$ cat src/rtl/ahb_slave_mem.sv
// Word-addressed bus slave memory with programmable wait states and two-cycle ERROR responses.
// Optional macro SLAVE_WPROT_EN: writes to the lowest PROT_WORDS words take the ERROR path.
module ahb_slave_mem #(
  parameter int MEM_DEPTH   = 16,
  parameter int WAIT_STATES = 1,
  parameter int PROT_WORDS  = 4
) (
  input  logic        clk,
  input  logic        rst,
  input  logic        hsel,
  input  logic        valid,
  input  logic        read_write,
  input  logic [15:0] address,
  input  logic [31:0] wdata,
  output logic [31:0] rdata,
  output logic        ready,
  output logic [1:0]  resp
);

  localparam int          IDX_W     = (MEM_DEPTH > 1) ? $clog2(MEM_DEPTH) : 1;
  localparam logic [2:0]  WAIT_LOAD = (WAIT_STATES > 0) ? 3'(WAIT_STATES - 1) : 3'd0;
  localparam logic [15:0] DEPTH_LIM = 16'(MEM_DEPTH);
  localparam logic [15:0] PROT_LIM  = 16'(PROT_WORDS);
`ifdef SLAVE_WPROT_EN
  localparam logic        PROT_ON   = 1'b1;
`else
  localparam logic        PROT_ON   = 1'b0;
`endif

  localparam logic [1:0] RESP_OKAY  = 2'b00;
  localparam logic [1:0] RESP_ERROR = 2'b01;

  typedef enum logic [2:0] {IDLE, WAIT, DONE, ERR1, ERR2} state_t;

  state_t            state_reg, state_next;
  logic [2:0]        cnt_reg, cnt_next;
  logic [IDX_W-1:0]  idx_reg;
  logic [31:0]       wdata_reg;
  logic              write_reg;
  logic              ready_reg, ready_next;
  logic [1:0]        resp_reg, resp_next;
  logic [31:0]       rdata_reg;
  logic [31:0]       mem_reg [MEM_DEPTH];

  logic              accept;
  logic              addr_err;
  logic              commit_en;
  logic [IDX_W-1:0]  commit_idx;
  logic [31:0]       commit_wdata;
  logic              commit_write;

  assign accept = hsel && valid && ((state_reg == IDLE) || (state_reg == DONE));

  // Misaligned, beyond the array, or (when enabled) a write into the protected low words.
  assign addr_err = (address[1:0] != 2'b00)
                 || ({2'b00, address[15:2]} >= DEPTH_LIM)
                 || (PROT_ON && read_write && ({2'b00, address[15:2]} < PROT_LIM));

  // With zero wait states the commit happens on the accept edge, so use the live bus.
  always_comb begin
    if (state_reg == WAIT) begin
      commit_idx   = idx_reg;
      commit_wdata = wdata_reg;
      commit_write = write_reg;
    end else begin
      commit_idx   = address[IDX_W+1:2];
      commit_wdata = wdata;
      commit_write = read_write;
    end
  end

  always_comb begin
    state_next = state_reg;
    cnt_next   = cnt_reg;
    commit_en  = 1'b0;
    case (state_reg)
      IDLE, DONE: begin
        if (state_reg == DONE) state_next = IDLE;
        if (accept) begin
          if (addr_err) begin
            state_next = ERR1;
          end else if (WAIT_STATES > 0) begin
            state_next = WAIT;
            cnt_next   = WAIT_LOAD;
          end else begin
            state_next = DONE;
            commit_en  = 1'b1;
          end
        end
      end
      WAIT: begin
        if (cnt_reg == 3'd0) begin
          state_next = DONE;
          commit_en  = 1'b1;
        end else begin
          cnt_next = cnt_reg - 3'd1;
        end
      end
      ERR1:    state_next = ERR2;
      ERR2:    state_next = IDLE;
      default: state_next = IDLE;
    endcase

    ready_next = 1'b1;
    resp_next  = RESP_OKAY;
    case (state_next)
      WAIT: ready_next = 1'b0;
      ERR1: begin
        ready_next = 1'b0;
        resp_next  = RESP_ERROR;
      end
      ERR2:    resp_next = RESP_ERROR;
      default: ;
    endcase
  end

  always_ff @(posedge clk or posedge rst) begin
    if (rst) begin
      state_reg <= IDLE;
      cnt_reg   <= 3'd0;
      ready_reg <= 1'b1;
      resp_reg  <= RESP_OKAY;
      idx_reg   <= '0;
      wdata_reg <= 32'd0;
      write_reg <= 1'b0;
    end else begin
      state_reg <= state_next;
      cnt_reg   <= cnt_next;
      ready_reg <= ready_next;
      resp_reg  <= resp_next;
      if (accept) begin
        idx_reg   <= address[IDX_W+1:2];
        wdata_reg <= wdata;
        write_reg <= read_write;
      end
    end
  end

  // Reset clears the whole array, so a write caught mid-wait is lost.
  always_ff @(posedge clk or posedge rst) begin
    if (rst) begin
      for (int i = 0; i < MEM_DEPTH; i++) mem_reg[i] <= 32'd0;
      rdata_reg <= 32'd0;
    end else if (commit_en) begin
      if (commit_write) mem_reg[commit_idx] <= commit_wdata;
      else              rdata_reg <= mem_reg[commit_idx];
    end
  end

  assign rdata = rdata_reg;
  assign ready = ready_reg;
  assign resp  = resp_reg;

endmodule
$ cat config.mk
export PLATFORM = ihp-sg13g2
export DESIGN_NAME = ahb_slave_mem
export DESIGN_NICKNAME = d
export VERILOG_FILES = /design/src/rtl/ahb_slave_mem.sv
export SDC_FILE = /design/constraint.sdc
export NUM_CORES = 1
export LEC_CHECK = 0
export BUFFER_PORTS_ARGS = -buffer_cell sg13g2_buf_2
export CORE_ASPECT_RATIO = 1.5
export CORE_MARGIN = 24
export CORE_UTILIZATION = 35
export CTS_BUF_LIST = sg13g2_buf_16
export CTS_CLUSTER_SIZE = 8
export DETAILED_ROUTE_END_ITERATION = 8
export PLACE_DENSITY_LB_ADDON = 0.12
export SETUP_SLACK_MARGIN = 0.2
export SLEW_MARGIN = 20
export SYNTH_ARGS = -nofsm -noshare
export SYNTH_HDL_FRONTEND = slang
export SYNTH_SLANG_ARGS = --single-unit
$ cat constraint.sdc
create_clock -name clk -period 18 [get_ports clk]
set_input_delay 5.4 -clock clk [delete_from_list [all_inputs] [get_ports clk]]
set_output_delay 5.4 -clock clk [all_outputs]
set_load 0.02 [all_outputs]
## Yosys cells after proc, flatten, opt, wreduce, memory -nomap -nowiden

Cells that the tools add are included.

- Bits in latches: 0
- Input port bits: 53
- Memories kept: 0
- Bits in read-only memories: 0
- RAM bits: 0
- Logic and storage cells: 76
- Output and inout port bits: 35
- Register bits after elaboration: 590

- Div/mod/pow operators: 0
- Shifts and indexed selects: 0
- Muxes and demuxes: 22
- Equality and inequality tests: 9
- Magnitude comparators: 3
- Reduce and logical (&&, ||, !) cells: 15
- Multipliers: 0
- $add $sub $neg: 1
- Bitwise operators: 2

Operators with widths:

| kind | number |
|---|---|
| 512-bit bitwise mux | 1 |
| 32-bit binary-select mux with 4-bit select | 1 |
| 32-bit demux with 4-bit select | 1 |
| 32-bit 2-to-1 mux | 4 |
| 3-bit 2-to-1 mux | 6 |
| 14-bit by 5-bit >= comparator with 1-bit output (second input constant) | 1 |
| 3-bit by 2-bit == test with 1-bit output (second input constant) | 3 |
| 3-bit case mux with 3 select lines | 1 |
| 3-bit by 1-bit == test with 1-bit output (second input constant) | 2 |
| 3-bit logical NOT | 2 |
| 2-bit inequality test (second input constant) | 3 |
| 3-bit case mux with 2 select lines | 1 |
| 2-bit OR reduction | 3 |
| 5-bit >= comparator (second input constant) | 1 |
| 5-bit by 1-bit < comparator with 1-bit output (second input constant) | 1 |
| 1-bit 2-to-1 mux | 5 |
| 4-bit NOT with 5-bit output | 1 |
| 4-bit 2-to-1 mux | 1 |
| 2-bit AND reduction | 2 |
| 4-bit AND reduction | 1 |
| 2-bit nonzero test | 2 |
| 3-bit == test (second input constant) | 1 |
| 1-bit logical AND | 3 |
| 3-bit by 1-bit subtractor with 3-bit output (second input constant) | 1 |
| other kinds (3) | 4 |

## Depth between registers and ports, before layout

- Depth in word-level cells: 8
- Depth in mapped cells: 13
- Depth with buffers taken out: 6

## Worst setup path before layout

Ideal clock, no wire load.

- Path kind: in2reg
- Start point: input address[3]
- End point: register rdata_reg[6], in the netlist rdata[6]
- Data required time: 17.870 ns
- Arrival time: 6.378 ns
- Library setup time: 0.130 ns
- Buffers on the path: 3
- Path slack: 11.492 ns
- Stages on the path: 7
- Cells stage by stage: buf_1 buf_1 buf_1 mux2_1 mux4_1 a22oi_1 a22oi_1

- Word-level cells in the longest chain between the ends: 5

Ends and longest elaborated chain:

| element | RTL line | RTL |
|---|---|---|
| from (decl) | 13 | `input logic [15:0] address,` |
| 4-bit 2-to-1 mux | 61 | `if (state_reg == WAIT) begin` |
| 4-bit NOT with 5-bit output (implied by the code) | 146 | `else rdata_reg <= mem_reg[commit_idx];` |
| 32-bit binary-select mux with 4-bit select | 146 |  |
| 32-bit 2-to-1 mux (implied by the code) (2 in a row) | 146 |  |
| to (signal assigned) | 146 |  |
| to (decl) | 42 | `logic [31:0] rdata_reg;` |

Every way passes these cells. The select of a mux whose other input is x is not followed.
A chain may end at the register's enable or synchronous reset.

## Final worst setup path

- Start point: input address[5]
- End point: register mem_reg[47] (netlist name)

- Word-level cells in the longest chain between the ends: 7
- Elaborated cells on any way between the ends: 8
- Classes of those cells: order compare: 2; mux: 4; bitwise: 1; reduce/logical: 1

Ends and longest elaborated chain:

| element | RTL line | RTL |
|---|---|---|
| 4-bit 2-to-1 mux (*) | 61 |  |
| 4-bit NOT with 5-bit output (implied by the code) (*) | 145 | `if (commit_write) mem_reg[commit_idx] <= commit_wdata;` |
| 5-bit >= comparator (implied by the code) or 5-bit by 1-bit < comparator with 1-bit output (tied branches) | 145 |  |
| 1-bit logical AND (implied by the code) | 145 |  |
| 32-bit 2-to-1 mux (implied by the code) | 145 |  |
| 32-bit demux with 4-bit select (*) | 145 |  |
| 512-bit bitwise mux (*) | 145 |  |
| to (signal, indexed assignment) | 145 |  |
| to (decl) | 43 | `logic [31:0] mem_reg [MEM_DEPTH];` |

Mark *: on every way between the ends. The rest lies on a longest branch, timed or not.

==> run_results.csv <==
group,metric,value,unit
setup_path,path_max_fanout,8,
placed_design,dp_slack,9.71,ns
setup_path,worst_path_most_repeated_cell,"buf_1",
setup_path,crit_family,"compound AO/OA/AOI/OAI gates",
final_layout,design_area,0.0582,mm²
global_route,antenna_found_initial,0,
global_route,grt_pass1_wl,184000,µm
final_layout,fin_cells,3064,
timing,period_share,44.3,%
cts,clkSinkCount,589,
final_layout,area_delta_synth_final,9.96,%
die,die_x,365,µm
setup_path,critPathLaunchType,"primary input",
final_layout,largest_register_ffs,512,
synthesis,syn_nets,2777,
cts,clkTransAtPathRegs,0.02,ns
timing,slew_violations,0,
global_route,grt_usage,8.50,%
final_layout,fillCellCount,9212,
die,start_util,35.3,%
routing,wl_per_cell,41.1,µm
flow_run,drv_cap,0,
placed_design,gp_congestion,0.455,
synthesis,ys_ff_latch,589,
routing,drtPass1Iterations,5,
cts,cts_hold_buf,0,
timing,rsz0062_at_grt,"false",
cts,cts_tree,"done",
setup_path,required,18.21,ns
cts,cts_max_path_buffers,3,
die,coreArea,0.150,mm²
routing,vias,22200,
timing,worst_pin_slew,1.23,ns
synthesis,yosysWarnings,1,
synthesis,syn_area,0.0529,mm²
synthesis,ys_seq_area_share,54.6,%
power_and_ir_drop,vdd_ir_drop_max,0.828,mV
timing,hold_violations,0,
setup_path,cp-end-kind,"flop",
cts,cts_buffers,91,
setup_path,path_class,"primary input to flop",
timing,period_minus_slack,7.98,ns
timing,timing.setup.tns,0,ns
synthesis,syn_inst,2724,
setup_path,r2r_slack,14.62,ns
final_layout,drive_gt1_share,6.14,%
synthesis,synth_top_area_share,54.6,%
synthesis,synthDistinctLibCells,32,
timing,fmax,125,MHz
global_route,grt_max_degree,17,
power_and_ir_drop,power_density,79.0,mW/mm²
synthesis,yosysTopAreaCell,"dfrbpq_1",
global_route,grt_overflow,0,
timing,relSlewSlack,51.1,%
routing,drt_wl_total,126000,µm
timing,fanout_violations,1,
routing,drt-vias-per-instance,7.25,
synthesis,yosysMostFrequentCell,"dfrbpq_1",
setup_path,cp_num_buf_inv,5,
timing,setup_slack,10.02,ns
routing,drt_iter0_drc,1163,
placed_design,dp_hpwl,96200,µm
routing,ant_nets,0,
placed_design,placedCellCount,2966,
die,io_pins,88,
setup_path,crit_arrival,8.19,ns
timing,finClkSkew,0.00977,ns
cts,htree_levels,4,
cts,ctsResizeCount,0,
die,tap_cells,0,
placed_design,io_buffers,86,
run_status,status,"finished with violations",
die,row_count,125,
worst_hold_path,min-delay-path-class,"flop to flop",
global_route,grt_pass1_vias,22600,
setup_path,crit_slowest_cell,"a221oi_1",
routing,post-route-drc-count,0,
die,die_h,524,µm
synthesis,synthTopCellsByArea,"dfrbpq_1 55%, mux4_1 6.9%, mux2_1 6.7%, o21ai_1 5.1%, nand2_1 4.5%",
power_and_ir_drop,p_leak,6070,nW
synthesis,syn_area_per_cell,19.4,µm²
cts,cts_root_buffer,"buf_16",
synthesis,synthFlopType,"dfrbpq_1",
run_status,violations,"max-fanout violations",
synthesis,synthTopCellsByCount,"589 x dfrbpq_1, 328 x nand2_1, 300 x o21ai_1, 260 x a21oi_1, 231 x nor2_1",
setup_path,cpPeakStageDelay,0.97,ns
final_layout,finish.utilization,38.8,%
final_layout,antennaDiodeCount,0,
placed_design,placed_cell_area,0.0538,mm²
die,dieArea,0.192,mm²
timing,setup_viol,0,
setup_path,crit_chain,"buf_2 -> and2_1 -> o21ai_1 -> a221oi_1 -> nand3_1 -> buf_1 -> buf_1 -> buf_1 -> buf_1 -> nand2_1 -> o21ai_1",
cts,postCtsSetupRepairBufs,0,
final_layout,final_nets,3112,
cts,clk_latency,0.35,ns
final cells by class:
type	count	area, µm²	area share, %
clock buffers	97	4400	7.56
flip-flops and latches	589	28900	49.6
multi-input cells	1785	20500	35.3
inverters	39	212	0.365
clock inverters	1	10.9	0.0187
tie cells	1	7.26	0.0125
repair buffers	552	4160	7.16
final timing paths:
| path | end | cells past startpoint | startpoint |
|---|---|---|---|
| worst max-delay path | mem_reg[47] | 11 | address[5] |
| max in group asynchronous | mem_reg[39] | 9 | rst |
| min in group asynchronous | mem_reg[338] | 2 | rst |
| worst min-delay path | mem_reg[36] | 2 | mem_reg[36] |
| worst min register to register | mem_reg[36] | 2 | mem_reg[36] |
| worst max register to register | mem_reg[331] | 12 | state_reg[2] |
placed cells by master (no fill, tap or decap), types with 37 or more instances in the layout:
master    netlist  final
o21ai_1       300    300
a22oi_1        97     97
nand2b_1       37     37
mux4_1         96     96
nor2_1        231    231
buf_16          0     97
buf_2         123     86
dfrbpq_1      589    589
mux2_1        196    196
nand2_1       328    328
nand4_1        71     71
and2_1         38     38
inv_1          39     39
a21oi_1       260    260
buf_1          89    466
power breakdown:
group	internal (W)	switching [W]
logic	0.000406	0.000452
registers	0.00237	0.000169
clock network	0.000783	0.000410
stage by stage:
| stage | total power, W | hold slack [ns] |
|---|---|---|
| floorplan | 0.00321 | 0.262 |
| global placement | 0.00340 | 0.271 |
| detailed placement | 0.00342 | 0.276 |
| CTS | 0.00462 | 0.283 |
| global route | 0.00478 | 0.293 |
| finish | 0.00460 | 0.281 |
routing by layer:
| layer | global-route usage (%) | wire length [µm] |
|---|---|---|
| Metal2 | 22.1 | 70500 |
| Metal3 | 12.8 | 52500 |
| Metal4 | 0.0724 | 2870 |
| Metal5 | 0 | 6 |
kinds of logic after synthesis:
family	count (synthesis)	share of synthesized area, %
and+or+nand+nor	768	11.8
AOI/OAI and AO/OA	725	13.3
DFF	589	54.6
buffers and inverters	349	6.64
muxes	292	13.6
other	1	0.0137
worst register-to-register path, stage by stage (launching register included):
cell and delay [ns]:
dfrbpq_1 0.20, nand2b_1 0.18, nor2_2 0.22, buf_1 0.35
nand4_1 0.40, nor3_1 0.42, buf_1 0.25, buf_1 0.28
buf_1 0.33, buf_1 0.24, buf_1 0.22, nor2_1 0.07
a21oi_1 0.08
Note: power is estimated with default switching activity, not from simulation.
